## config.mk

```make
export PLATFORM = ihp-sg13g2
export DESIGN_NAME = alu_issue_stage_flat
export DESIGN_NICKNAME = d
export VERILOG_FILES = /design/src/rtl/alu_issue_if.sv /design/src/rtl/alu_issue_stage.sv /design/src/flat_wrapper.sv
export SDC_FILE = /design/constraint.sdc
export NUM_CORES = 1
export LEC_CHECK = 0
export BUFFER_PORTS_ARGS = -buffer_cell sg13g2_buf_2
export CAP_MARGIN = 20
export CORE_UTILIZATION = 47
export CTS_CLUSTER_SIZE = 4
export DETAILED_ROUTE_END_ITERATION = 10
export PLACE_DENSITY = 0.73
export SLEW_MARGIN = 20
export SYNTH_ARGS = -nofsm -noshare
export SYNTH_HDL_FRONTEND = slang
export SYNTH_SLANG_ARGS = --single-unit
```

## constraint.sdc

```tcl
create_clock -name clk -period 1.2 [get_ports clk]
set_clock_uncertainty 0.05 [all_clocks]
set_input_delay 0.12 -clock clk [delete_from_list [all_inputs] [get_ports clk]]
set_output_delay 0.12 -clock clk [all_outputs]
set_load 0.03 [all_outputs]
```

## src/rtl/alu_issue_if.sv

```systemverilog
// Issue-stage handshake bundle: decoded instruction in, ALU input bundle out.
// Handshake: a transfer happens on a rising edge where valid && ready; the sender holds valid and payload stable until then.
interface alu_issue_if #(
    parameter int XLEN = 32,
    parameter int RD_W = 5
);
    logic            flush;
    logic            in_valid;
    logic            in_ready;
    logic [6:0]      in_opcode;
    logic [2:0]      in_funct3;
    logic [6:0]      in_funct7;
    logic [XLEN-1:0] in_rs1_val;
    logic [XLEN-1:0] in_rs2_val;
    logic [XLEN-1:0] in_imm;
    logic [XLEN-1:0] in_pc;
    logic [RD_W-1:0] in_rd;
    logic            out_valid;
    logic            out_ready;
    logic [9:0]      out_alu_opc;
    logic            out_alu_vld;
    logic [XLEN-1:0] out_in1;
    logic [XLEN-1:0] out_in2;
    logic [RD_W-1:0] out_rd;
    logic            out_illegal;

    modport slave (
        input  flush, in_valid, in_opcode, in_funct3, in_funct7, in_rs1_val, in_rs2_val,
               in_imm, in_pc, in_rd, out_ready,
        output in_ready, out_valid, out_alu_opc, out_alu_vld, out_in1, out_in2, out_rd, out_illegal
    );

    modport master (
        output flush, in_valid, in_opcode, in_funct3, in_funct7, in_rs1_val, in_rs2_val,
               in_imm, in_pc, in_rd, out_ready,
        input  in_ready, out_valid, out_alu_opc, out_alu_vld, out_in1, out_in2, out_rd, out_illegal
    );
endinterface

```

## src/rtl/alu_issue_stage.sv

```systemverilog
// RV32I execute-issue stage: operand select + one-hot ALU op decode, registered
// through an output register backed by a one-entry skid so in_ready is a flop.
module alu_issue_stage #(
    parameter int XLEN = 32,
    parameter int RD_W = 5
) (
    input  logic        clk,
    input  logic        rst,
    alu_issue_if.slave  bus,
    output logic [1:0]  dbg_state
);
    localparam logic [6:0] OPC_OP     = 7'b0110011;
    localparam logic [6:0] OPC_OP_IMM = 7'b0010011;
    localparam logic [6:0] OPC_LUI    = 7'b0110111;
    localparam logic [6:0] OPC_AUIPC  = 7'b0010111;

    localparam logic [9:0] ALU_ADD  = 10'b00_0000_0001;
    localparam logic [9:0] ALU_SUB  = 10'b00_0000_0010;
    localparam logic [9:0] ALU_XOR  = 10'b00_0000_0100;
    localparam logic [9:0] ALU_OR   = 10'b00_0000_1000;
    localparam logic [9:0] ALU_AND  = 10'b00_0001_0000;
    localparam logic [9:0] ALU_SLL  = 10'b00_0010_0000;
    localparam logic [9:0] ALU_SRL  = 10'b00_0100_0000;
    localparam logic [9:0] ALU_SRA  = 10'b00_1000_0000;
    localparam logic [9:0] ALU_SLT  = 10'b01_0000_0000;
    localparam logic [9:0] ALU_SLTU = 10'b10_0000_0000;

    typedef struct packed {
        logic [9:0]      opc;
        logic            alu_vld;
        logic            illegal;
        logic [RD_W-1:0] rd;
        logic [XLEN-1:0] in1;
        logic [XLEN-1:0] in2;
    } bundle_t;

    typedef enum logic [1:0] {EMPTY = 2'd0, FULL = 2'd1, SKID = 2'd2} state_t;

    state_t    state, state_nx;
    bundle_t   out_q, skid_q, dec;
    logic      in_ready_q;
    logic      acc, load_out, load_skid, out_from_skid;
    logic [9:0] op_sel;
    logic      is_alu, legal, alt_f7;

    // Decode is purely from the offered instruction; it is only captured on accept.
    always_comb begin
        dec     = '0;
        dec.rd  = bus.in_rd;
        dec.in1 = bus.in_rs1_val;
        dec.in2 = bus.in_rs2_val;
        op_sel  = ALU_ADD;
        is_alu  = 1'b0;
        legal   = 1'b1;
        alt_f7  = (bus.in_funct7 == 7'h20);
        case (bus.in_funct3)
            3'd0:    op_sel = ALU_ADD;
            3'd1:    op_sel = ALU_SLL;
            3'd2:    op_sel = ALU_SLT;
            3'd3:    op_sel = ALU_SLTU;
            3'd4:    op_sel = ALU_XOR;
            3'd5:    op_sel = alt_f7 ? ALU_SRA : ALU_SRL;
            3'd6:    op_sel = ALU_OR;
            default: op_sel = ALU_AND;
        endcase
        case (bus.in_opcode)
            OPC_OP: begin
                is_alu = 1'b1;
                if (bus.in_funct3 == 3'd0 && alt_f7) op_sel = ALU_SUB;
                legal = (bus.in_funct7 == 7'h00) ||
                        (alt_f7 && (bus.in_funct3 == 3'd0 || bus.in_funct3 == 3'd5));
            end
            OPC_OP_IMM: begin
                is_alu  = 1'b1;
                dec.in2 = bus.in_imm;
                if (bus.in_funct3 == 3'd1 || bus.in_funct3 == 3'd5) begin
                    dec.in2 = {{(XLEN-5){1'b0}}, bus.in_imm[4:0]};
                    legal   = (bus.in_funct7 == 7'h00) || (alt_f7 && bus.in_funct3 == 3'd5);
                end
            end
            OPC_LUI: begin
                is_alu  = 1'b1;
                op_sel  = ALU_ADD;
                dec.in1 = '0;
                dec.in2 = bus.in_imm;
            end
            OPC_AUIPC: begin
                is_alu  = 1'b1;
                op_sel  = ALU_ADD;
                dec.in1 = bus.in_pc;
                dec.in2 = bus.in_imm;
            end
            default: is_alu = 1'b0;
        endcase
        if (is_alu) begin
            if (legal) begin
                dec.opc     = op_sel;
                dec.alu_vld = 1'b1;
            end else begin
                dec.illegal = 1'b1;
            end
        end
    end

    assign acc = bus.in_valid && in_ready_q;

    always_comb begin
        state_nx      = state;
        load_out      = 1'b0;
        load_skid     = 1'b0;
        out_from_skid = 1'b0;
        if (bus.flush) begin
            state_nx = EMPTY;
        end else begin
            case (state)
                EMPTY: if (acc) begin
                    state_nx = FULL;
                    load_out = 1'b1;
                end
                FULL: begin
                    if (bus.out_ready && acc) begin
                        load_out = 1'b1;
                    end else if (bus.out_ready) begin
                        state_nx = EMPTY;
                    end else if (acc) begin
                        state_nx  = SKID;
                        load_skid = 1'b1;
                    end
                end
                SKID: if (bus.out_ready) begin
                    state_nx      = FULL;
                    load_out      = 1'b1;
                    out_from_skid = 1'b1;
                end
                default: state_nx = EMPTY;
            endcase
        end
    end

    always_ff @(posedge clk) begin
        if (rst) begin
            state      <= EMPTY;
            in_ready_q <= 1'b1;
            out_q      <= '0;
            skid_q     <= '0;
        end else begin
            state      <= state_nx;
            in_ready_q <= (state_nx != SKID);
            if (load_out)  out_q  <= out_from_skid ? skid_q : dec;
            if (load_skid) skid_q <= dec;
        end
    end

    assign bus.in_ready    = in_ready_q;
    assign bus.out_valid   = (state != EMPTY);
    assign bus.out_alu_opc = out_q.opc;
    assign bus.out_alu_vld = out_q.alu_vld;
    assign bus.out_illegal = out_q.illegal;
    assign bus.out_rd      = out_q.rd;
    assign bus.out_in1     = out_q.in1;
    assign bus.out_in2     = out_q.in2;
    assign dbg_state       = state;
endmodule

```

## src/flat_wrapper.sv

```systemverilog
// flat-port wrapper written by rule: the top's interface ports become plain ports
module alu_issue_stage_flat 
#(
    parameter int XLEN = 32,
    parameter int RD_W = 5
)
  (clk, rst, dbg_state, bus_flush, bus_in_valid, bus_in_opcode, bus_in_funct3, bus_in_funct7, bus_in_rs1_val, bus_in_rs2_val, bus_in_imm, bus_in_pc, bus_in_rd, bus_out_ready, bus_in_ready, bus_out_valid, bus_out_alu_opc, bus_out_alu_vld, bus_out_in1, bus_out_in2, bus_out_rd, bus_out_illegal);
  alu_issue_if #(.XLEN(XLEN), .RD_W(RD_W)) bus_i ();
  input  logic clk;
  input  logic rst;
  output logic [1:0] dbg_state;
  input wire logic [$bits(bus_i.flush)-1:0] bus_flush;
  input wire logic [$bits(bus_i.in_valid)-1:0] bus_in_valid;
  input wire logic [$bits(bus_i.in_opcode)-1:0] bus_in_opcode;
  input wire logic [$bits(bus_i.in_funct3)-1:0] bus_in_funct3;
  input wire logic [$bits(bus_i.in_funct7)-1:0] bus_in_funct7;
  input wire logic [$bits(bus_i.in_rs1_val)-1:0] bus_in_rs1_val;
  input wire logic [$bits(bus_i.in_rs2_val)-1:0] bus_in_rs2_val;
  input wire logic [$bits(bus_i.in_imm)-1:0] bus_in_imm;
  input wire logic [$bits(bus_i.in_pc)-1:0] bus_in_pc;
  input wire logic [$bits(bus_i.in_rd)-1:0] bus_in_rd;
  input wire logic [$bits(bus_i.out_ready)-1:0] bus_out_ready;
  output wire logic [$bits(bus_i.in_ready)-1:0] bus_in_ready;
  output wire logic [$bits(bus_i.out_valid)-1:0] bus_out_valid;
  output wire logic [$bits(bus_i.out_alu_opc)-1:0] bus_out_alu_opc;
  output wire logic [$bits(bus_i.out_alu_vld)-1:0] bus_out_alu_vld;
  output wire logic [$bits(bus_i.out_in1)-1:0] bus_out_in1;
  output wire logic [$bits(bus_i.out_in2)-1:0] bus_out_in2;
  output wire logic [$bits(bus_i.out_rd)-1:0] bus_out_rd;
  output wire logic [$bits(bus_i.out_illegal)-1:0] bus_out_illegal;
  assign bus_i.flush = bus_flush;
  assign bus_i.in_valid = bus_in_valid;
  assign bus_i.in_opcode = bus_in_opcode;
  assign bus_i.in_funct3 = bus_in_funct3;
  assign bus_i.in_funct7 = bus_in_funct7;
  assign bus_i.in_rs1_val = bus_in_rs1_val;
  assign bus_i.in_rs2_val = bus_in_rs2_val;
  assign bus_i.in_imm = bus_in_imm;
  assign bus_i.in_pc = bus_in_pc;
  assign bus_i.in_rd = bus_in_rd;
  assign bus_i.out_ready = bus_out_ready;
  assign bus_in_ready = bus_i.in_ready;
  assign bus_out_valid = bus_i.out_valid;
  assign bus_out_alu_opc = bus_i.out_alu_opc;
  assign bus_out_alu_vld = bus_i.out_alu_vld;
  assign bus_out_in1 = bus_i.out_in1;
  assign bus_out_in2 = bus_i.out_in2;
  assign bus_out_rd = bus_i.out_rd;
  assign bus_out_illegal = bus_i.out_illegal;
  alu_issue_stage #(.XLEN(XLEN), .RD_W(RD_W)) u_core (.clk(clk), .rst(rst), .bus(bus_i), .dbg_state(dbg_state));
endmodule
```

## ihp-sg13g2_excerpts/config.mk

```make
# Some lines of ihp-sg13g2/config.mk
# The design's config.mk overrides what is set with ?=.
export DONT_USE_CELLS += \
sg13g2_lgcp_1 \
sg13g2_sighold \
sg13g2_slgcp_1 \
sg13g2_dfrbp_2
export IO_PLACER_V ?= Metal2
export IO_PLACER_H ?= Metal3
export CORE_MARGIN ?= 17.5
export PLACE_DENSITY ?= 0.65
export MIN_ROUTING_LAYER    ?= Metal2
export MAX_ROUTING_LAYER    ?= Metal5
```

## ihp-sg13g2_excerpts/tech.lef

```lef
# Some lines of ihp-sg13g2/lef/sg13g2_tech.lef
LAYER Metal2
  TYPE ROUTING ;
  DIRECTION VERTICAL ;
  PITCH 0.48 ;
  WIDTH 0.20 ;
END Metal2
LAYER Metal3
  TYPE ROUTING ;
  DIRECTION HORIZONTAL ;
  PITCH 0.42 ;
  WIDTH 0.20 ;
END Metal3
LAYER Metal4
  TYPE ROUTING ;
  DIRECTION VERTICAL ;
  PITCH 0.48 ;
  WIDTH 0.20 ;
END Metal4
LAYER Metal5
  TYPE ROUTING ;
  DIRECTION HORIZONTAL ;
  PITCH 0.42 ;
  WIDTH 0.20 ;
END Metal5
# Some lines of ihp-sg13g2/lef/sg13g2_stdcell.lef
SITE CoreSite
  CLASS CORE ;
  SIZE 0.48 BY 3.78 ;
END CoreSite
```

## ihp-sg13g2_excerpts/setRC.tcl

```tcl
# Some lines of ihp-sg13g2/setRC.tcl
# Resistance in kohm and capacitance in pF, per um of wire. Final timing uses extracted values instead.
set_layer_rc -layer Metal2 -resistance 2.53519E-03 -capacitance 1.69121E-04
set_layer_rc -layer Metal3 -resistance 1.54329E-03 -capacitance 1.82832E-04
set_layer_rc -layer Metal4 -resistance 6.31424E-04 -capacitance 1.66454E-04
set_layer_rc -layer Metal5 -resistance 6.84051E-04 -capacitance 8.57431E-05
set_wire_rc -signal -resistance 2.07259E-03 -capacitance 1.73072E-04
set_wire_rc -clock -resistance 2.48603E-03 -capacitance 1.44812E-04
```

## ihp-sg13g2_excerpts/cells.lib

```liberty
/* Excerpt of the cell library that the flow read, with its values unchanged. Cells: for some kinds
   of gate, the type with the most instances after synthesis of run 1. It also covers part of the
   worst setup path after layout of run 1. Delay tables are given for some arcs of that path, cut to
   the rows and columns near its slews and loads. Where several tables fit an arc's edges, the
   slowest sets its delay; tables that set no delay on this path are left out. The other tables are
   samples, cut to their first index points. Everything else is left out. */
/* ihp-sg13g2/lib/sg13g2_stdcell_typ_1p20V_25C.lib */
library (sg13g2_stdcell_typ_1p20V_25C) {
  delay_model : table_lookup;
  capacitive_load_unit (1,pf);
  leakage_power_unit : "1pW";
  time_unit : "1ns";
  voltage_unit : "1V";
  input_threshold_pct_fall : 50;
  input_threshold_pct_rise : 50;
  nom_temperature : 25;
  nom_voltage : 1.2;
  output_threshold_pct_fall : 50;
  output_threshold_pct_rise : 50;
  slew_lower_threshold_pct_fall : 20;
  slew_lower_threshold_pct_rise : 20;
  slew_upper_threshold_pct_fall : 80;
  slew_upper_threshold_pct_rise : 80;
  operating_conditions (sg13g2_stdcell_typ_1p20V_25C) {
    process : 1;
    temperature : 25;
    voltage : 1.2;
  }
  power_lut_template (POWER_7x7ds1) {
    variable_1 : input_transition_time;
    variable_2 : total_output_net_capacitance;
  }
  lu_table_template (TIMING_DELAY_7x7ds1) {
    variable_1 : input_net_transition;
    variable_2 : total_output_net_capacitance;
  }
  power_lut_template (passive_POWER_7x1ds1) {
    variable_1 : input_transition_time;
  }
  cell (sg13g2_a21o_2) {
    area : 14.5152;
    pin (X) {
      direction : "output";
      function : "((A1*A2)+B1)";
      timing () {
        related_pin : "A2";
        timing_sense : positive_unate;
        timing_type : combinational;
        when : "!B1";
        cell_fall (TIMING_DELAY_7x7ds1) {
          index_1 ("0.0186, 0.0966, 0.174");
          index_2 ("0.0468, 0.078");
          values ( \
            "0.20309, 0.240472", \
            "0.235208, 0.272843", \
            "0.260682, 0.298425" \
          );
        }
      }
    }
    pin (A1) {
      direction : "input";
      capacitance : 0.00289873;
      rise_capacitance : 0.00286464;
      fall_capacitance : 0.00293283;
    }
    pin (A2) {
      direction : "input";
      capacitance : 0.00289238;
      rise_capacitance : 0.00291945;
      fall_capacitance : 0.00286531;
    }
    pin (B1) {
      direction : "input";
      capacitance : 0.00274853;
      rise_capacitance : 0.00279527;
      fall_capacitance : 0.00270179;
    }
  }
  cell (sg13g2_buf_2) {
    area : 9.072;
    pin (X) {
      direction : "output";
      function : "A";
      timing () {
        related_pin : "A";
        timing_sense : positive_unate;
        timing_type : combinational;
        cell_fall (TIMING_DELAY_7x7ds1) {
          index_1 ("0.0186, 0.0966");
          index_2 ("0.001, 0.0468, 0.078");
          values ( \
            "0.0610477, 0.122568, 0.157706", \
            "0.0973287, 0.160149, 0.195372" \
          );
        }
      }
    }
    pin (A) {
      direction : "input";
      capacitance : 0.00261926;
      rise_capacitance : 0.002663;
      fall_capacitance : 0.00257552;
    }
  }
  cell (sg13g2_buf_8) {
    area : 23.5872;
    pin (X) {
      direction : "output";
      function : "A";
      timing () {
        related_pin : "A";
        timing_sense : positive_unate;
        timing_type : combinational;
        cell_fall (TIMING_DELAY_7x7ds1) {
          index_1 ("0.0186, 0.0966");
          index_2 ("0.001, 0.1872");
          values ( \
            "0.0630408, 0.128584", \
            "0.100198, 0.166951" \
          );
        }
      }
    }
    pin (A) {
      direction : "input";
      capacitance : 0.00856578;
      rise_capacitance : 0.00870885;
      fall_capacitance : 0.00842272;
    }
  }
  cell (sg13g2_dfrbpq_1) {
    area : 48.9888;
    cell_leakage_power : 510.516;
    pin (Q) {
      direction : "output";
      function : "IQ";
    }
    pin (CLK) {
      direction : "input";
      capacitance : 0.00276968;
      rise_capacitance : 0.00296935;
      fall_capacitance : 0.00253673;
      internal_power () {
        rise_power (passive_POWER_7x1ds1) {
          index_1 ("0.0186, 0.0966, 0.174");
          values ( \
            "0.0110468, 0.0106605, 0.0106869" \
          );
        }
      }
    }
    pin (D) {
      direction : "input";
      capacitance : 0.00141962;
      rise_capacitance : 0.00140953;
      fall_capacitance : 0.00142972;
    }
    pin (RESET_B) {
      direction : "input";
      capacitance : 0.00508666;
      rise_capacitance : 0.00509659;
      fall_capacitance : 0.00507838;
    }
    ff (IQ,IQN) {
      clear : "RESET_B'";
      clocked_on : "CLK";
      next_state : "D";
    }
  }
  cell (sg13g2_dfrbpq_2) {
    area : 50.8032;
    pin (Q) {
      direction : "output";
      function : "IQ";
      timing () {
        related_pin : "CLK";
        timing_sense : non_unate;
        timing_type : rising_edge;
        cell_fall (TIMING_DELAY_7x7ds1) {
          index_1 ("0.0186, 0.0966");
          index_2 ("0.001, 0.0468, 0.078");
          values ( \
            "0.166796, 0.229169, 0.264228", \
            "0.204373, 0.266674, 0.301771" \
          );
        }
      }
    }
    pin (CLK) {
      direction : "input";
      capacitance : 0.00277906;
      rise_capacitance : 0.00297907;
      fall_capacitance : 0.00254571;
    }
    pin (D) {
      direction : "input";
      capacitance : 0.00142328;
      rise_capacitance : 0.00141333;
      fall_capacitance : 0.00143324;
    }
    pin (RESET_B) {
      direction : "input";
      capacitance : 0.00513072;
      rise_capacitance : 0.00514108;
      fall_capacitance : 0.00512209;
    }
    ff (IQ,IQN) {
      clear : "RESET_B'";
      clocked_on : "CLK";
      next_state : "D";
    }
  }
  cell (sg13g2_inv_1) {
    area : 5.4432;
    cell_leakage_power : 63.0032;
    pin (Y) {
      direction : "output";
      function : "!(A)";
    }
    pin (A) {
      direction : "input";
      capacitance : 0.00286745;
      rise_capacitance : 0.0029192;
      fall_capacitance : 0.00281571;
    }
  }
  cell (sg13g2_nand2b_2) {
    area : 14.5152;
    pin (Y) {
      direction : "output";
      function : "!(!A_N*B)";
      timing () {
        related_pin : "B";
        timing_sense : negative_unate;
        timing_type : combinational;
        cell_rise (TIMING_DELAY_7x7ds1) {
          index_1 ("0.0186, 0.0966");
          index_2 ("0.001, 0.0468, 0.078");
          values ( \
            "0.0202435, 0.0865096, 0.129812", \
            "0.0386663, 0.129232, 0.174052" \
          );
        }
      }
    }
    pin (A_N) {
      direction : "input";
      capacitance : 0.00219968;
      rise_capacitance : 0.00223209;
      fall_capacitance : 0.00216728;
    }
    pin (B) {
      direction : "input";
      capacitance : 0.00561566;
      rise_capacitance : 0.00570838;
      fall_capacitance : 0.00552294;
    }
  }
  cell (sg13g2_nand4_1) {
    area : 10.8864;
    pin (Y) {
      direction : "output";
      function : "!(A*B*C*D)";
      timing () {
        related_pin : "B";
        timing_sense : negative_unate;
        timing_type : combinational;
        cell_fall (TIMING_DELAY_7x7ds1) {
          index_1 ("0.0186, 0.0966");
          index_2 ("0.001, 0.0234, 0.039");
          values ( \
            "0.0712232, 0.249198, 0.371532", \
            "0.0971045, 0.281225, 0.404159" \
          );
        }
      }
    }
    pin (A) {
      direction : "input";
      capacitance : 0.00287103;
      rise_capacitance : 0.00290247;
      fall_capacitance : 0.00283958;
    }
    pin (B) {
      direction : "input";
      capacitance : 0.00301034;
      rise_capacitance : 0.00310698;
      fall_capacitance : 0.00291369;
    }
    pin (C) {
      direction : "input";
      capacitance : 0.00302907;
      rise_capacitance : 0.00313842;
      fall_capacitance : 0.00291972;
    }
    pin (D) {
      direction : "input";
      capacitance : 0.00299934;
      rise_capacitance : 0.00312127;
      fall_capacitance : 0.00287742;
    }
  }
  cell (sg13g2_nor3_1) {
    area : 9.072;
    cell_leakage_power : 95.0841;
    pin (Y) {
      direction : "output";
      function : "!(A+B+C)";
      internal_power () {
        related_pin : "C";
        rise_power (POWER_7x7ds1) {
          index_1 ("0.0186, 0.0966, 0.174");
          index_2 ("0.001, 0.0234, 0.039");
          values ( \
            "0.00333837, 0.00370559, 0.00369836", \
            "0.00318666, 0.00346449, 0.00348144", \
            "0.00331901, 0.00340182, 0.00341942" \
          );
        }
      }
    }
    pin (A) {
      direction : "input";
      capacitance : 0.00301098;
      rise_capacitance : 0.00297013;
      fall_capacitance : 0.00305182;
    }
    pin (B) {
      direction : "input";
      capacitance : 0.00302226;
      rise_capacitance : 0.00301265;
      fall_capacitance : 0.00303188;
    }
    pin (C) {
      direction : "input";
      capacitance : 0.00289876;
      rise_capacitance : 0.00297618;
      fall_capacitance : 0.00282134;
    }
  }
  cell (sg13g2_o21ai_1) {
    area : 9.072;
    cell_leakage_power : 126.64;
    pin (Y) {
      direction : "output";
      function : "!((A1+A2)*B1)";
      timing () {
        related_pin : "A2";
        timing_sense : negative_unate;
        timing_type : combinational;
        cell_fall (TIMING_DELAY_7x7ds1) {
          index_1 ("0.0966, 0.174, 0.3294");
          index_2 ("0.001, 0.0234");
          values ( \
            "0.0625656, 0.168741", \
            "0.0752713, 0.197652", \
            "0.0903018, 0.244209" \
          );
        }
      }
    }
    pin (A1) {
      direction : "input";
      capacitance : 0.00337155;
      rise_capacitance : 0.00346418;
      fall_capacitance : 0.00327892;
    }
    pin (A2) {
      direction : "input";
      capacitance : 0.0033406;
      rise_capacitance : 0.00352754;
      fall_capacitance : 0.00315366;
    }
    pin (B1) {
      direction : "input";
      capacitance : 0.00320963;
      rise_capacitance : 0.00329962;
      fall_capacitance : 0.00311964;
    }
  }
}
```

== After elaboration in Yosys (flattened, before gate mapping) ==
Cells that the tools add are included.

* Bits in registers: 165
* Bits of input ports: 155
* Logic and storage cells: 75

* Equal/unequal tests: 14
* Multiplexer cells: 32
* Reductions and logical operators: 15

{| class="wikitable"
|+ Operators by type and width
! kind !! count
|-
| case mux 32 bit (2 select lines) || 2
|-
| two-way mux 81 bit || 1
|-
| case mux 10 bit (7 select lines) || 1
|-
| two-way mux 32 bit || 1
|-
| == test 7 x 6 -> 1 bit, second input constant || 3
|-
| case mux 10 bit (2 select lines) || 1
|-
| == test 7 x 5 -> 1 bit, second input constant || 2
|-
| two-way mux 1 bit || 13
|-
| two-way mux 12 bit || 1
|-
| two-way mux 2 bit || 6
|-
| two-way mux 11 bit || 1
|-
| two-way mux 10 bit || 1
|-
| == test 3 bit, second input constant || 3
|-
| two-way mux 8 bit || 1
|-
| logical NOT 7 bit || 1
|-
| == test 3 x 2 -> 1 bit, second input constant || 2
|-
| case mux 2 bit (3 select lines) || 1
|-
| logical AND 1 bit || 5
|-
| logical OR 1 bit || 4
|-
| OR reduction 4 bit || 1
|-
| == test 3 x 1 -> 1 bit, second input constant || 1
|-
| logical NOT 3 bit || 1
|-
| case mux 1 bit (3 select lines) || 1
|-
| == test 2 x 1 -> 1 bit, second input constant || 1
|-
| 6 further kinds || 6
|}

== Logic depth before layout (Yosys ltp) ==
Gate-level depths: netlist of run 1.

* Depth in word-level cells: 8
* Gate-level depth with buffers: 10
* Gate-level depth less buffers: 5

== Worst setup path after synthesis of run 1 ==
Ideal clock, no wire load.

* Kind: register -> register
* Start point: reg u_core.state[0] (netlist: u_core.dbg_state[0])
* End point: reg u_core.out_q (netlist bit u_core.bus.out_in1[0])
* Setup time: 0.126 ns
* Arrival: 1.111 ns
* Setup slack: -0.087 ns
* Stages on the path, launching flop included: 11
* Buffers on the path: 5
* Cell sequence: dfrbpq_1 > buf_4 > nand2b_2 > nand4_1 > buf_4 > a21o_1 > buf_2 > buf_8 > buf_4 > nand2_1 > a21oi_1

* Cells in the longest elaborated chain, start to end: 4

{| class="wikitable"
|+ Ends and longest elaborated chain
! what !! line !! RTL
|-
| from (decl) || alu_issue_stage.sv:39 || <nowiki>state_t state, state_nx;</nowiki>
|-
| from (signal assigned) || alu_issue_stage.sv:147 || <nowiki>state <= state_nx;</nowiki>
|-
| == test 2 bit || alu_issue_stage.sv:115 || <nowiki>case (state)</nowiki>
|-
| two-way mux 1 bit || alu_issue_stage.sv:115 ||
|-
| two-way mux 1 bit || alu_issue_stage.sv:112 || <nowiki>if (bus.flush) begin</nowiki>
|-
| two-way mux 81 bit || alu_issue_stage.sv:149 || <nowiki>if (load_out) out_q <= out_from_skid ? skid_q : dec;</nowiki>
|-
| to (signal assigned) || alu_issue_stage.sv:149 ||
|-
| to (decl) || alu_issue_stage.sv:40 || <nowiki>bundle_t out_q, skid_q, dec;</nowiki>
|}

Several ways; a longest one is shown, not always the timed one.
A chain may end at the register's enable or synchronous reset.

== Worst setup path in the final report of run 1 ==
* Start point: reg u_core.state[0] (netlist: u_core.dbg_state[0])
* End point: reg u_core.out_q (netlist bit u_core.bus.out_in2[15])

Same word-level chain as after synthesis.

== The excerpt's cells in the synthesized netlist of run 1 ==
{| class="wikitable"
|+ Instances and area
! library cell !! count !! area of all instances (um^2)
|-
| dfrbpq_1 || 165 || 8083.2
|-
| nor3_1 || 136 || 1233.8
|-
| o21ai_1 || 98 || 889.1
|-
| inv_1 || 70 || 381.0
|-
| buf_2 || 31 || 281.2
|-
| buf_8 || 12 || 283.0
|-
| nand4_1 || 4 || 43.5
|-
| nand2b_2 || 1 || 14.5
|-
| types not in the excerpt (24) || 536 || 5267.7
|-
| total || 1053 || 16477.1
|}

== Worst setup path after layout of run 1, arc by arc ==
Loads are pin plus wire capacitance. Wire resistance can move a delay away from a plain table lookup.

* Kind: register -> register
* Clock arrival at the launching flip-flop: 0.3665 ns

{| class="wikitable"
|+ Arc by arc
! library cell !! arc !! edge in and out !! wire delay to the input (ns) !! input transition (ns) !! load capacitance (pF) !! arc delay (ns) !! arrival at the output (ns)
|-
| dfrbpq_2 || CLK -> Q || rise -> fall || 0.0000 || 0.0269 || 0.0260 || 0.2047 || 0.5712
|-
| nand2b_2 || B -> Y || fall -> rise || 0.0003 || 0.0523 || 0.0151 || 0.0517 || 0.6232
|-
| nand4_1 || B -> Y || rise -> fall || 0.0001 || 0.0472 || 0.0039 || 0.1044 || 0.7277
|-
| buf_2 || A -> X || fall -> fall || 0.0000 || 0.0825 || 0.0188 || 0.1149 || 0.8426
|-
| a21o_2 || A2 -> X || fall -> fall || 0.0004 || 0.0420 || 0.0488 || 0.2146 || 1.0576
|-
| buf_8 || A -> X || fall -> fall || 0.0013 || 0.0957 || 0.0593 || 0.1199 || 1.1787
|-
| buf_8 || A -> X || fall -> fall || 0.0014 || 0.0386 || 0.0155 || 0.0777 || 1.2578
|-
| a22oi_1 || B2 -> Y || fall -> rise || 0.0000 || 0.0220 || 0.0103 || 0.1050 || 1.3628
|-
| o21ai_1 || A2 -> Y || rise -> fall || 0.0002 || 0.1228 || 0.0055 || 0.0891 || 1.4521
|}

* Arrival: 1.4522 ns
* Data required time: 1.3880 ns
* Setup slack: -0.0642 ns

==> results of run 1 <==
## sequential cells by signal (all words and copies together), names as in the netlist
register and count:
u_core.bus.out_rd 5, u_core.bus.out_in1 32, u_core.bus.in_ready 1, u_core.bus.out_in2 32, u_core.bus.out_alu_opc 10, u_core.bus.out_alu_vld 1
u_core.dbg_state 2, u_core.skid_q 81, u_core.bus.out_illegal 1
## tightest hold or removal path, stage by stage
cell and delay (ns):
buf_2 0.07, o21ai_1 0.07, nand4_1 0.07, o21ai_1 0.06
## layout by cell type, fill, tap and decap left out, drive strengths merged, types with 44 or more instances in the layout
cell type / instances
nand2: 65
nor2: 133
inv: 75
dlygate4sd3: 51
o21ai: 98
tiehi: 165
buf: 508
a21oi: 54
dfrbpq: 165
a221oi: 44
nor3: 138
nor2b: 65
## layout make-up
type	count	area [µm²]	area share
Tie cell	165	1200	0.0491
Multi-Input combinational cell	715	7190	0.295
Clock inverter	5	27.2	0.00112
Clock buffer	50	1510	0.0620
Timing Repair Buffer	509	5980	0.245
Inverter	70	383	0.0157
Sequential cell	165	8090	0.332
## path summary, 6_finish.rpt
check	startpoint	end	slack, ns	cells past startpoint
setup / recovery	u_core.dbg_state[0]	u_core.bus.out_in2[15]	-0.06	8
hold / removal	bus_in_funct7[5]	u_core.skid_q[74]	0.02	4
setup reg to reg	u_core.dbg_state[0]	u_core.bus.out_in2[15]	-0.06	8
hold reg to reg	u_core.bus.out_in1[21]	u_core.bus.out_in1[21]	0.24	2
## power groups by stage
stage	sequential [mW]	clock [mW]	combinational, mW
after global routing	7.73	6.10	1.54
after detailed placement	7.79	0	1.17
after floorplan	7.90	0	0.561
final	7.73	5.79	1.42
after global placement	7.78	0	1.15
after CTS	7.73	5.84	1.28
## metrics by stage
stage / power (mW) / area (µm²) / cells / setup TNS (ns) / hold slack, ns
global placement: 8.94 / 20900 / 1555 / -12.62 / 0.224
global route: 15.4 / 24400 / 1679 / -6.16 / 0.00173
CTS: 14.8 / 23300 / 1661 / -0.115 / 0.000227
detailed placement: 8.95 / 20900 / 1555 / -13.24 / 0.225
floorplan: 8.46 / 17700 / 1217 / -0.563 / 0.176
finish: 14.9 / 24400 / 1679 / -0.637 / 0.0171
## logic make-up after synthesis
family	synth area share
and+or+nand+nor	0.227
AOI/OAI and AO/OA	0.147
buffers and inverters	0.0882
DFF	0.491
muxes	0.0474
other	0.000440
## cell usage after synthesis (all sizes together), types with 2 or more instances
library cell	instances
nor2	133
a221oi	44
nand2	65
nand2b	7
inv	70
mux2	43
nand4	4
nand3b	4
nand3	8
buf	102
nor3	138
dfrbpq	165
or2	3
nor2b	65
nor4	9
a21oi	54
a22oi	35
o21ai	98
or4	2
## what timing repair did
action	CTS	global route
setup buffers	2	18
hold buffers	49	2
hold endpoints to repair	54	2
pin swaps	1	55
resized for setup	11	109
endpoints found under the setup margin	73	147
## metal layers
metal,vias up,track usage
Metal4,0,0.00107
Metal3,233,0.170
Metal1,4868,-
Metal2,4188,0.263
Metal5,-,0
==> metrics.md, run 1 <==
| Metric | Value |
|---|---|
| Maxcap violations | `0` |
| Top-area cell type share of the netlist area | `0.491` |
| H-tree Lvls | `5` |
| CTS Sinks | `about 170` |
| Synth Warn # | `1` |
| Synth area leader | `dfrbpq_1` |
| Num CTS Buffers | `49` |
| Final setup viols | `38` |
| Hpwl dp | `30.7 mm` |
| DR top layer | `Metal4` |
| Sequential Power Share | `0.517` |
| Initial DRC Count | `between 400 and 500` |
| CP peak stage delay | `~0.21 ns` |
| Final slew viol count | `0` |
| # nets final | `~1,800` |
| Cell mode on critical path | `buf_8` |
| #FFs+latches synth | `~170` |
| Post-DRT Antenna Nets | `0` |
| Final Worst Setup Slack | `-0.0642 ns` |
| Crit. End Element | `register` |
| Via count | `a little over 9,000` |
| Highest clock rate | `0.791 GHz` |
| Leak | `840 nW` |
| Net Sw Frac | `0.174` |
| Diode count | `0` |
| Rel. slew slack | `0.891` |
| Die ar. | `49,400 µm²` |
| CTS root buffer | `buf_8` |
| Total power per unit cell area | `approximately 610 nW/µm²` |
| Int Pwr | `between 10 and 15 mW` |
| Initial antenna violation count | `0` |
| P&R area growth vs syn | `48.0%` |
| Clock Latency Late Sink | `around 0.37 ns` |
| Global Route Usage Sum | `0.106` |
| Sequential element share of the synthesized area | `0.491` |
| Metal2 wire length | `~22 mm` |
| Unrepaired setup endpoints after global routing | `true` |
| Tap cells | `0` |
| Post-synthesis cell count | `around 1,100` |
| Worst EP arrival | `between 1 and 1.5 ns` |
| Starting density of the core | `0.476` |
| Type of the tightest min-delay check | `input pin to register` |
| Synth area leaders | `dfrbpq_1 (49%), nor3_1 (7.5%), nor2_1 (5.8%)` |
| Drt total wl | `around 41 mm` |
| Die width | `222 µm` |
| Setup CP Type | `register to register` |
| TritonCTS clock tree | `done` |
| Metal4 WL | `~1.3 mm` |
| Max-fanout violation count | `1` |
| Residual DRC | `0` |
| Max Root-Sink Buffers | `3` |
| Net load switching power | `around 2.6 mW` |
| Violated checks | `max-fanout violations, negative setup slack` |
| Metal3 Routed Length | `between 15 and 20 mm` |
| Measured slew at the worst slew-check pin | `between 0.2 and 0.3 ns` |
| CP max-delay cell | `a21o_2` |
| Share of cells above drive strength 1 | `0.272` |
| Top_reg_cell synth | `dfrbpq_1` |
| CP Buf/Inv Count | `3` |
| Clock power frac | `0.388` |
| Worst Path Max Fanout | `6` |
| Critical path startpoint category | `register` |
| Peak supply drop | `about 18 mV` |
| Largest delay share family, worst path | `compound AO/OA/AOI/OAI gates` |
| Required time worst endpoint | `roughly 1.4 ns` |
| Tmin final | `between 1 and 1.5 ns` |
| Die H | `approximately 220 µm` |
| Pre-Repair DR Iteration Count | `4` |
| Final Hold Fails | `0` |
| Status | `complete, but fails checks` |
| Total grt overflow | `0` |
| Post-synth cell types | `32` |
| Worst path cell trace | `nand2b_2 -> nand4_1 -> buf_2 -> a21o_2 -> buf_8 -> buf_8 -> a22oi_1 -> o21ai_1` |
| Port Buffers | `239` |
| Core Util, Final | `0.705` |
| Routed WL per cell | `about 25 µm` |
| GP Congestion | `~0.56` |
| Combinational share of power | `0.095` |
| Core footprint | `34,600 µm²` |
| Vias/cell | `about 5.5` |
| Largest net degree at the start of global routing | `17` |
| Synthesized cell area | `between 15,000 and 20,000 µm²` |
| Place WS | `-0.180 ns` |
| Synthesized area per cell | `about 16 µm²` |
| Reg clk slew, reported paths | `roughly 0.030 ns` |
| First-pass GRT wire length | `a little over 60 mm` |
| Rows | `49` |
| Vias in the first global route | `between 9,000 and 10,000` |
| Crit share post-route | `1.05` |
| IO Pins | `240` |
| Layout fillers | `1,568` |
Note: power is estimated with default switching activity, not from simulation.
==> run 2, diff against run 1 <==
--- a/config.mk
+++ b/config.mk
@@ -7,10 +7,11 @@
 export LEC_CHECK = 0
 export BUFFER_PORTS_ARGS = -buffer_cell sg13g2_buf_2
 export CAP_MARGIN = 20
-export CORE_UTILIZATION = 47
+export CORE_MARGIN = 30
+export CORE_UTILIZATION = 50
 export CTS_CLUSTER_SIZE = 4
 export DETAILED_ROUTE_END_ITERATION = 10
-export PLACE_DENSITY = 0.73
+export PLACE_DENSITY = 0.77
 export SLEW_MARGIN = 20
 export SYNTH_ARGS = -nofsm -noshare
 export SYNTH_HDL_FRONTEND = slang
==> run 2 against run 1 <==
Net effect:
- largest power group unchanged
- total power up 1.6%
- sequential power barely moved
- cell area is 6.6% higher
- critical path type unchanged
- die area is 18% higher
- the flow still finishes with violations (max-fanout violations, negative setup slack)
- final cell count increased by 0.89%
- maximum frequency decreased by 3.5%
- via count grew 7.1%
- sequential share of layout area shrank 2.0 points
==> metrics.md, run 2 (synthesis results as in run 1) <==
| Metric | Value |
|---|---|
| Status | `complete, but fails checks (unchanged)` |
| Violated checks | `max-fanout violations, negative setup slack (unchanged)` |
| Crit. End Element | `register (unchanged)` |
| CP peak stage delay | `0.20 ns (was 0.21 ns)` |
| Largest net degree at the start of global routing | `17 (unchanged)` |
| Via count | `9,951 (was 9,289)` |
| Drt total wl | `50.2 mm (was 41.3 mm)` |
| Die width | `242 µm (was 222 µm)` |
| Setup CP Type | `register to register (unchanged)` |
| Final Hold Fails | `0 (unchanged)` |
| Total grt overflow | `0 (unchanged)` |
| Metal4 WL | `2.58 mm (was 1.35 mm)` |
| Max reg flops | `81 (unchanged)` |
| Final setup viols | `71 (was 38)` |
| Worst path cell trace | `nand3b_1 -> buf_1 -> nor3_2 -> buf_2 -> buf_8 -> buf_8 -> nand3_1 -> a21oi_1 (was nand2b_2 -> nand4_1 -> buf_2 -> a21o_2 -> buf_8 -> buf_8 -> a22oi_1 -> o21ai_1)` |
| Max-fanout violation count | `1 (unchanged)` |
| Crit share post-route | `1.09 (was 1.05)` |
| Design area | `26,000 µm² (was 24,400 µm²)` |
| Reg clk slew, reported paths | `0.03 ns (about the same)` |
| Residual DRC | `0 (unchanged)` |
| Setup TNS | `-2.34 ns (was -0.637 ns)` |
| Reg2reg start | `u_core.dbg_state[1] (was u_core.dbg_state[0])` |
| Share of cells above drive strength 1 | `0.360 (was 0.272)` |
| Worst EP arrival | `1.50 ns (was 1.45 ns)` |
| Multi-input gate area | `7890 µm² (was 7190 µm²)` |
| Final slew viol count | `0 (unchanged)` |
| H-tree Lvls | `5 (unchanged)` |
| Type of the tightest min-delay check | `input pin to register (unchanged)` |
| Cell mode on critical path | `buf_8 (unchanged)` |
| WHS Path Cells | `4 (unchanged)` |
| Worst Path Max Fanout | `7 (was 6)` |
| Hpwl dp | `34.8 mm (was 30.7 mm)` |
| Pre-Repair DR Iteration Count | `5 (was 4)` |
| Core Util, Final | `0.808 (was 0.705)` |
| Peak supply drop | `13.7 mV (was 17.7 mV)` |
| Leak | `656 nW (was 840 nW)` |
| GP Congestion | `0.599 (was 0.560)` |
| Rows | `47 (was 49)` |
| Critical path startpoint category | `register (unchanged)` |
| Post-DRT Antenna Nets | `0 (unchanged)` |
| Dpl cells | `1,554 (was 1,555)` |
| Tap cells | `0 (unchanged)` |
| Commonest cells after routing, fill and taps aside | `buf_2 (273), tiehi (165), dfrbpq_1 (162), o21ai_1 (98), buf_1 (93) (was buf_2 (279), tiehi (165), dfrbpq_1 (162), nor2_1 (127), nor3_1 (107))` |
| Hold path startpoint | `bus_in_rs2_val[22] (was bus_in_funct7[5])` |
| Die H | `242 µm (was 222 µm)` |
| Unrepaired setup endpoints after global routing | `true (unchanged)` |
| P&R area growth vs syn | `57.7% (was 48.0%)` |
| Fin cells | `1,694 (was 1,679)` |
| Port Buffers | `239 (unchanged)` |
| Vias in the first global route | `9,956 (was 9,510)` |
| Worst r2r path cells | `8 (unchanged)` |
| CP max-delay cell | `dfrbpq_2 (was a21o_2)` |
| FF-to-FF setup slack | `-0.11 ns (was -0.06 ns)` |
| Measured slew at the worst slew-check pin | `0.272 ns (was 0.274 ns)` |
| Commonest non-fill, non-tap cell in the layout | `buf_2 (unchanged)` |
| Initial antenna violation count | `0 (unchanged)` |
| Vias/cell | `5.87 (was 5.53)` |
| Global Route Usage Sum | `0.102 (was 0.106)` |
| Metal3 Routed Length | `21.2 mm (was 17.9 mm)` |
| CP Buf/Inv Count | `4 (was 3)` |
| Initial DRC Count | `733 (was 449)` |
| Rel. slew slack | `0.891 (about the same)` |
| Metal2 wire length | `26.4 mm (was 22.1 mm)` |
| CP startpoint | `u_core.dbg_state[1] (was u_core.dbg_state[0])` |
| First-pass GRT wire length | `68.4 mm (was 62.0 mm)` |
| Tmin final | `1.31 ns (was 1.26 ns)` |
| Largest delay share family, worst path | `simple AND/OR/NAND/NOR gates (was compound AO/OA/AOI/OAI gates)` |
| Required time worst endpoint | `1.39 ns (about the same)` |
| Core footprint | `32,100 µm² (was 34,600 µm²)` |
| Tightest hold margin | `0.0178 ns (was 0.0171 ns)` |
| CTS Sinks | `165 (unchanged)` |
| Total stage count of the critical path | `8 (unchanged)` |
| Layout fillers | `1,131 (was 1,568)` |
| Num CTS Buffers | `49 (unchanged)` |
| Diode count | `0 (unchanged)` |
| Total power per unit cell area | `584 nW/µm² (was 612 nW/µm²)` |
| Die ar. | `58,300 µm² (was 49,400 µm²)` |
| Max Root-Sink Buffers | `3 (unchanged)` |
| Dpl cell area | `21,000 µm² (was 20,900 µm²)` |
| Register cell area after layout | `8090 µm² (unchanged)` |
| # nets final | `1,845 (was 1,830)` |
| TritonCTS clock tree | `done (unchanged)` |
| Starting density of the core | `0.513 (was 0.476)` |
| Place WS | `-0.281 ns (was -0.180 ns)` |
| IO Pins | `240 (unchanged)` |
| CTS root buffer | `buf_8 (unchanged)` |
| Maxcap violations | `0 (unchanged)` |
| Highest clock rate | `0.763 GHz (was 0.791 GHz)` |
| Power Total | `15.2 mW (was 14.9 mW)` |
| Largest reg by FF count | `u_core.skid_q (unchanged)` |
| Routed WL per cell | `29.6 µm (was 24.6 µm)` |
| Clock Latency Late Sink | `0.37 ns (about the same)` |
| Final Worst Setup Slack | `-0.111 ns (was -0.0642 ns)` |
==> run 2: changes by cell type in the layout (fill, tap and decap cells not counted), sizes merged <==
cell	before	now
dlygate4sd3	51	64
buf	508	510
==> run 2: where the power goes <==
part / internal (mW) / switching (mW) / total [mW]
registers: 7.66 / 0.0661 / 7.73
logic: 0.775 / 0.822 / 1.60
clock network: 3.97 / 1.87 / 5.85
total: 12.4 / 2.76 / 15.2
==> run 2: metal layers <==
layer / GRT usage / part of all wire / up-vias
Metal5: 0 / 0.00012 / -
Metal1: - / - / 4885
Metal3: 0.163 / 0.42 / 388
Metal4: 0.00462 / 0.051 / 3
Metal2: 0.248 / 0.53 / 4675
==> run 2: final cells by class <==
cell class / count / share of cell area
Sequential cell: 165 / 0.311
Tie cell: 165 / 0.0461
Multi-Input combinational cell: 715 / 0.304
Timing Repair Buffer: 524 / 0.265
Inverter: 70 / 0.0147
Clock buffer: 50 / 0.0582
Clock inverter: 5 / 0.00105
==> run 2: worst reg2reg max path: cells and delay by family, from the launching register on <==
kind	cells	stage delay (ns)
flops	1	0.20
simple gates	3	0.41
compound gates	1	0.12
buf+inv	4	0.40
==> run 2: final timing paths <==
path | to
min reg2reg | u_core.skid_q[75]
min | u_core.skid_q[22]
max reg2reg | u_core.skid_q[80]
max | u_core.skid_q[80]
==> run 2: repair_timing <==
action / in CTS / in global routing
gates resized for setup: 21 / 302
cloned: 0 / 0
pin swaps: 5 / 121
hold endpoints to repair: 63 / 2
hold buffers: 62 / 2
setup buffers: 4 / 19
setup endpoints to repair: 75 / 158
==> run 3, diff against run 2 <==
--- a/config.mk
+++ b/config.mk
@@ -12,6 +12,7 @@
 export CTS_CLUSTER_SIZE = 4
 export DETAILED_ROUTE_END_ITERATION = 10
 export PLACE_DENSITY = 0.77
+export SETUP_SLACK_MARGIN = 0.5
 export SLEW_MARGIN = 20
 export SYNTH_ARGS = -nofsm -noshare
 export SYNTH_HDL_FRONTEND = slang
==> run 3 against run 2 <==
Net effect:
- the flow still finishes with violations (max-fanout violations, negative setup slack)
- die area is the same
- sequential power grew 1%
- setup slack lost 0.056 ns
- sequential share of layout area shrank 2.9 points
- hold slack got worse by 0.0021 ns
- via count is 17% higher
- first-iteration DRC count grew 55%
- critical path type unchanged
- critical endpoint is now u_core.bus.out_in2[27]
- largest cell class is now buffers
==> metrics.md, run 3 (synthesis results as in run 1) <==
| Metric | Value |
|---|---|
| Core footprint | `32,100 µm² (unchanged)` |
| FF-to-FF setup slack | `-0.17 ns (was -0.11 ns)` |
| Crit share post-route | `1.14 (was 1.09)` |
| Tap cells | `0 (unchanged)` |
| Required time worst endpoint | `1.36 ns (was 1.39 ns)` |
| Fin cells | `1,798 (was 1,694)` |
| Rel. slew slack | `0.889 (was 0.891)` |
| Die H | `242 µm (unchanged)` |
| CTS root buffer | `buf_8 (unchanged)` |
| Initial DRC Count | `1,138 (was 733)` |
| Hold EP | `u_core.bus.out_in2[6] (was u_core.skid_q[22])` |
| WHS Path Cells | `5 (was 4)` |
| Port Buffers | `239 (unchanged)` |
| Core Util, Final | `0.909 (was 0.808)` |
| Metal4 Usage GRT | `0.00603 (was 0.00462)` |
| Max reg flops | `81 (unchanged)` |
| Final Worst Setup Slack | `-0.167 ns (was -0.111 ns)` |
| Clock Latency Late Sink | `0.38 ns (was 0.37 ns)` |
| Diode count | `0 (unchanged)` |
| Vias in the first global route | `10,300 (was 9,956)` |
| Leak | `585 nW (was 656 nW)` |
| Pre-Repair DR Iteration Count | `5 (unchanged)` |
| Layout fillers | `708 (was 1,131)` |
| Share of cells above drive strength 1 | `0.438 (was 0.360)` |
| Die ar. | `58,300 µm² (unchanged)` |
| GP Congestion | `0.562 (was 0.599)` |
| Largest reg by FF count | `u_core.skid_q (unchanged)` |
| Largest net degree at the start of global routing | `17 (unchanged)` |
| First-pass GRT wire length | `76.8 mm (was 68.4 mm)` |
| Final Hold Fails | `0 (unchanged)` |
| CP max-delay cell | `dfrbpq_2 (unchanged)` |
| Dpl cells | `1,575 (was 1,554)` |
| Type of the tightest min-delay check | `input pin to register (unchanged)` |
| Place WS | `-0.279 ns (was -0.281 ns)` |
| Routing usage on Metal2 | `0.309 (was 0.248)` |
| Post-DRT Antenna Nets | `0 (unchanged)` |
| Worst EP arrival | `1.53 ns (was 1.50 ns)` |
| Worst Path Max Fanout | `7 (unchanged)` |
| Initial antenna violation count | `0 (unchanged)` |
| Most used routing layer | `Metal2 (unchanged)` |
| Unrepaired setup endpoints after global routing | `true (unchanged)` |
| Global Route Usage Sum | `0.115 (was 0.102)` |
| Measured slew at the worst slew-check pin | `0.278 ns (was 0.272 ns)` |
| Highest clock rate | `0.732 GHz (was 0.763 GHz)` |
| Reg2reg start | `u_core.dbg_state[1] (unchanged)` |
| Final setup viols | `151 (was 71)` |
| P&R area growth vs syn | `77.3% (was 57.7%)` |
| Via count | `11,700 (was 9,951)` |
| Worst path cell trace | `inv_4 -> nor4_2 -> buf_4 -> buf_8 -> buf_16 -> buf_1 -> a22oi_1 -> o21ai_1 (was nand3b_1 -> buf_1 -> nor3_2 -> buf_2 -> buf_8 -> buf_8 -> nand3_1 -> a21oi_1)` |
| Vias/cell | `6.49 (was 5.87)` |
| # nets final | `1,949 (was 1,845)` |
| Worst r2r path cells | `8 (unchanged)` |
| Max Root-Sink Buffers | `3 (unchanged)` |
| Hpwl dp | `35.3 mm (was 34.8 mm)` |
| Routed WL per cell | `36.5 µm (was 29.6 µm)` |
| FF-to-FF End | `u_core.bus.out_in2[27] (was u_core.skid_q[80])` |
| Status | `complete, but fails checks (unchanged)` |
| Hold path startpoint | `bus_in_imm[6] (was bus_in_rs2_val[22])` |
| Metal3 Routed Length | `23.9 mm (was 21.2 mm)` |
| Maxcap violations | `0 (unchanged)` |
| Num CTS Buffers | `49 (unchanged)` |
| Violated checks | `max-fanout violations, negative setup slack (unchanged)` |
| Rows | `47 (unchanged)` |
| Reg clk slew, reported paths | `0.03 ns (about the same)` |
| Peak supply drop | `19.5 mV (was 13.7 mV)` |
| Metal3 Track Usage GR | `0.161 (was 0.163)` |
| Critical path startpoint category | `register (unchanged)` |
| Drt total wl | `65.6 mm (was 50.2 mm)` |
| IO Pins | `240 (unchanged)` |
| Setup TNS | `-7.16 ns (was -2.34 ns)` |
| Max-fanout violation count | `1 (unchanged)` |
| CTS Hold Bufs | `55 (was 62)` |
| Starting density of the core | `0.513 (unchanged)` |
| TritonCTS clock tree | `done (unchanged)` |
| Tmin final | `1.37 ns (was 1.31 ns)` |
| CP peak stage delay | `0.21 ns (was 0.20 ns)` |
| H-tree Lvls | `5 (unchanged)` |
| Total power per unit cell area | `540 nW/µm² (was 584 nW/µm²)` |
| Commonest cells after routing, fill and taps aside | `buf_2 (191), buf_1 (182), buf_8 (169), tiehi (165), nor3_2 (108) (was buf_2 (273), tiehi (165), dfrbpq_1 (162), o21ai_1 (98), buf_1 (93))` |
| Final slew viol count | `0 (unchanged)` |
| Die width | `242 µm (unchanged)` |
| Total grt overflow | `0 (unchanged)` |
| CTS Sinks | `165 (unchanged)` |
| Setup CP Type | `register to register (unchanged)` |
| Residual DRC | `0 (unchanged)` |
| Metal2 wire length | `33.5 mm (was 26.4 mm)` |
| Crit. End Element | `register (unchanged)` |
| Metal4 WL | `8.25 mm (was 2.58 mm)` |
| Commonest non-fill, non-tap cell in the layout | `buf_2 (unchanged)` |
## run 3: cell count changes in the layout (fill, tap and decap cells not counted), moves of 79 or more
cell	delta
buf_1	+89
dfrbpq_2	+81
buf_8	+79
buf_2	-82
dfrbpq_1	-81
## run 3: what timing repair did
item / in CTS / in global routing
setup buffers: 52 / 61
resized for setup: 294 / 318
hold endpoints to repair: 57 / 4
pin swaps: 102 / 122
setup endpoints to repair: 250 / 250
## run 3: cell type report
type	instances	area, µm²	area share
clock inverter	5	27.2	0.000931
timing repair buffer	628	9570	0.328
sequential	165	8240	0.282
multi-input combinational	715	8290	0.284
tie	165	1200	0.0410
inverter	70	386	0.0132
clock buffer	50	1510	0.0517
## run 3: metrics by stage
| stage | cell area, µm² | hold WS (ns) | power (mW) |
|---|---|---|---|
| final | 29200 | 0.0156 | 15.8 |
| after global routing | 29200 | -0.00879 | 16.1 |
| after CTS | 26600 | -0.0480 | 15.2 |
| after detailed placement | 21600 | 0.233 | 9.01 |
| after global placement | 21600 | 0.226 | 8.99 |
| after floorplan | 18800 | 0.174 | 8.51 |
## run 3: worst max-delay path, delay by kind of cell, from the launching register on
family	cells	cell delay (ns)
DFF	1	0.21
buffers and inverters	5	0.47
AOI/OAI and AO/OA	2	0.29
and+or+nand+nor	1	0.20
## run 3: report_power, final
part	switching (mW)	internal (mW)	total (mW)
logic	0.962	0.986	1.95
clock network	2.03	3.98	6.01
registers	0.101	7.71	7.81
total	3.10	12.7	15.8
## run 3: worst max-delay path by stage
stage | start | to | slack (ns) | cells after the start
2_1_floorplan | u_core.dbg_state[0] | u_core.bus.out_in2[20] | -0.02 | 10
3_3_place_gp | bus_in_opcode[3] | u_core.bus.out_in1[29] | -0.19 | 8
3_5_place_dp | bus_in_opcode[3] | u_core.bus.out_in1[11] | -0.28 | 8
4_1_cts | u_core.dbg_state[0] | u_core.bus.out_in2[5] | 0.002 | 7
5_1_grt | u_core.dbg_state[0] | u_core.bus.out_in2[27] | -0.26 | 8
6_report | u_core.dbg_state[1] | u_core.bus.out_in2[27] | -0.17 | 8
## run 3: per-layer routing
layer / part of all wire / vias up
Metal5: 0.00064 / -
Metal4: 0.13 / 19
Metal3: 0.36 / 968
Metal2: 0.51 / 5591
Metal1: - / 5095
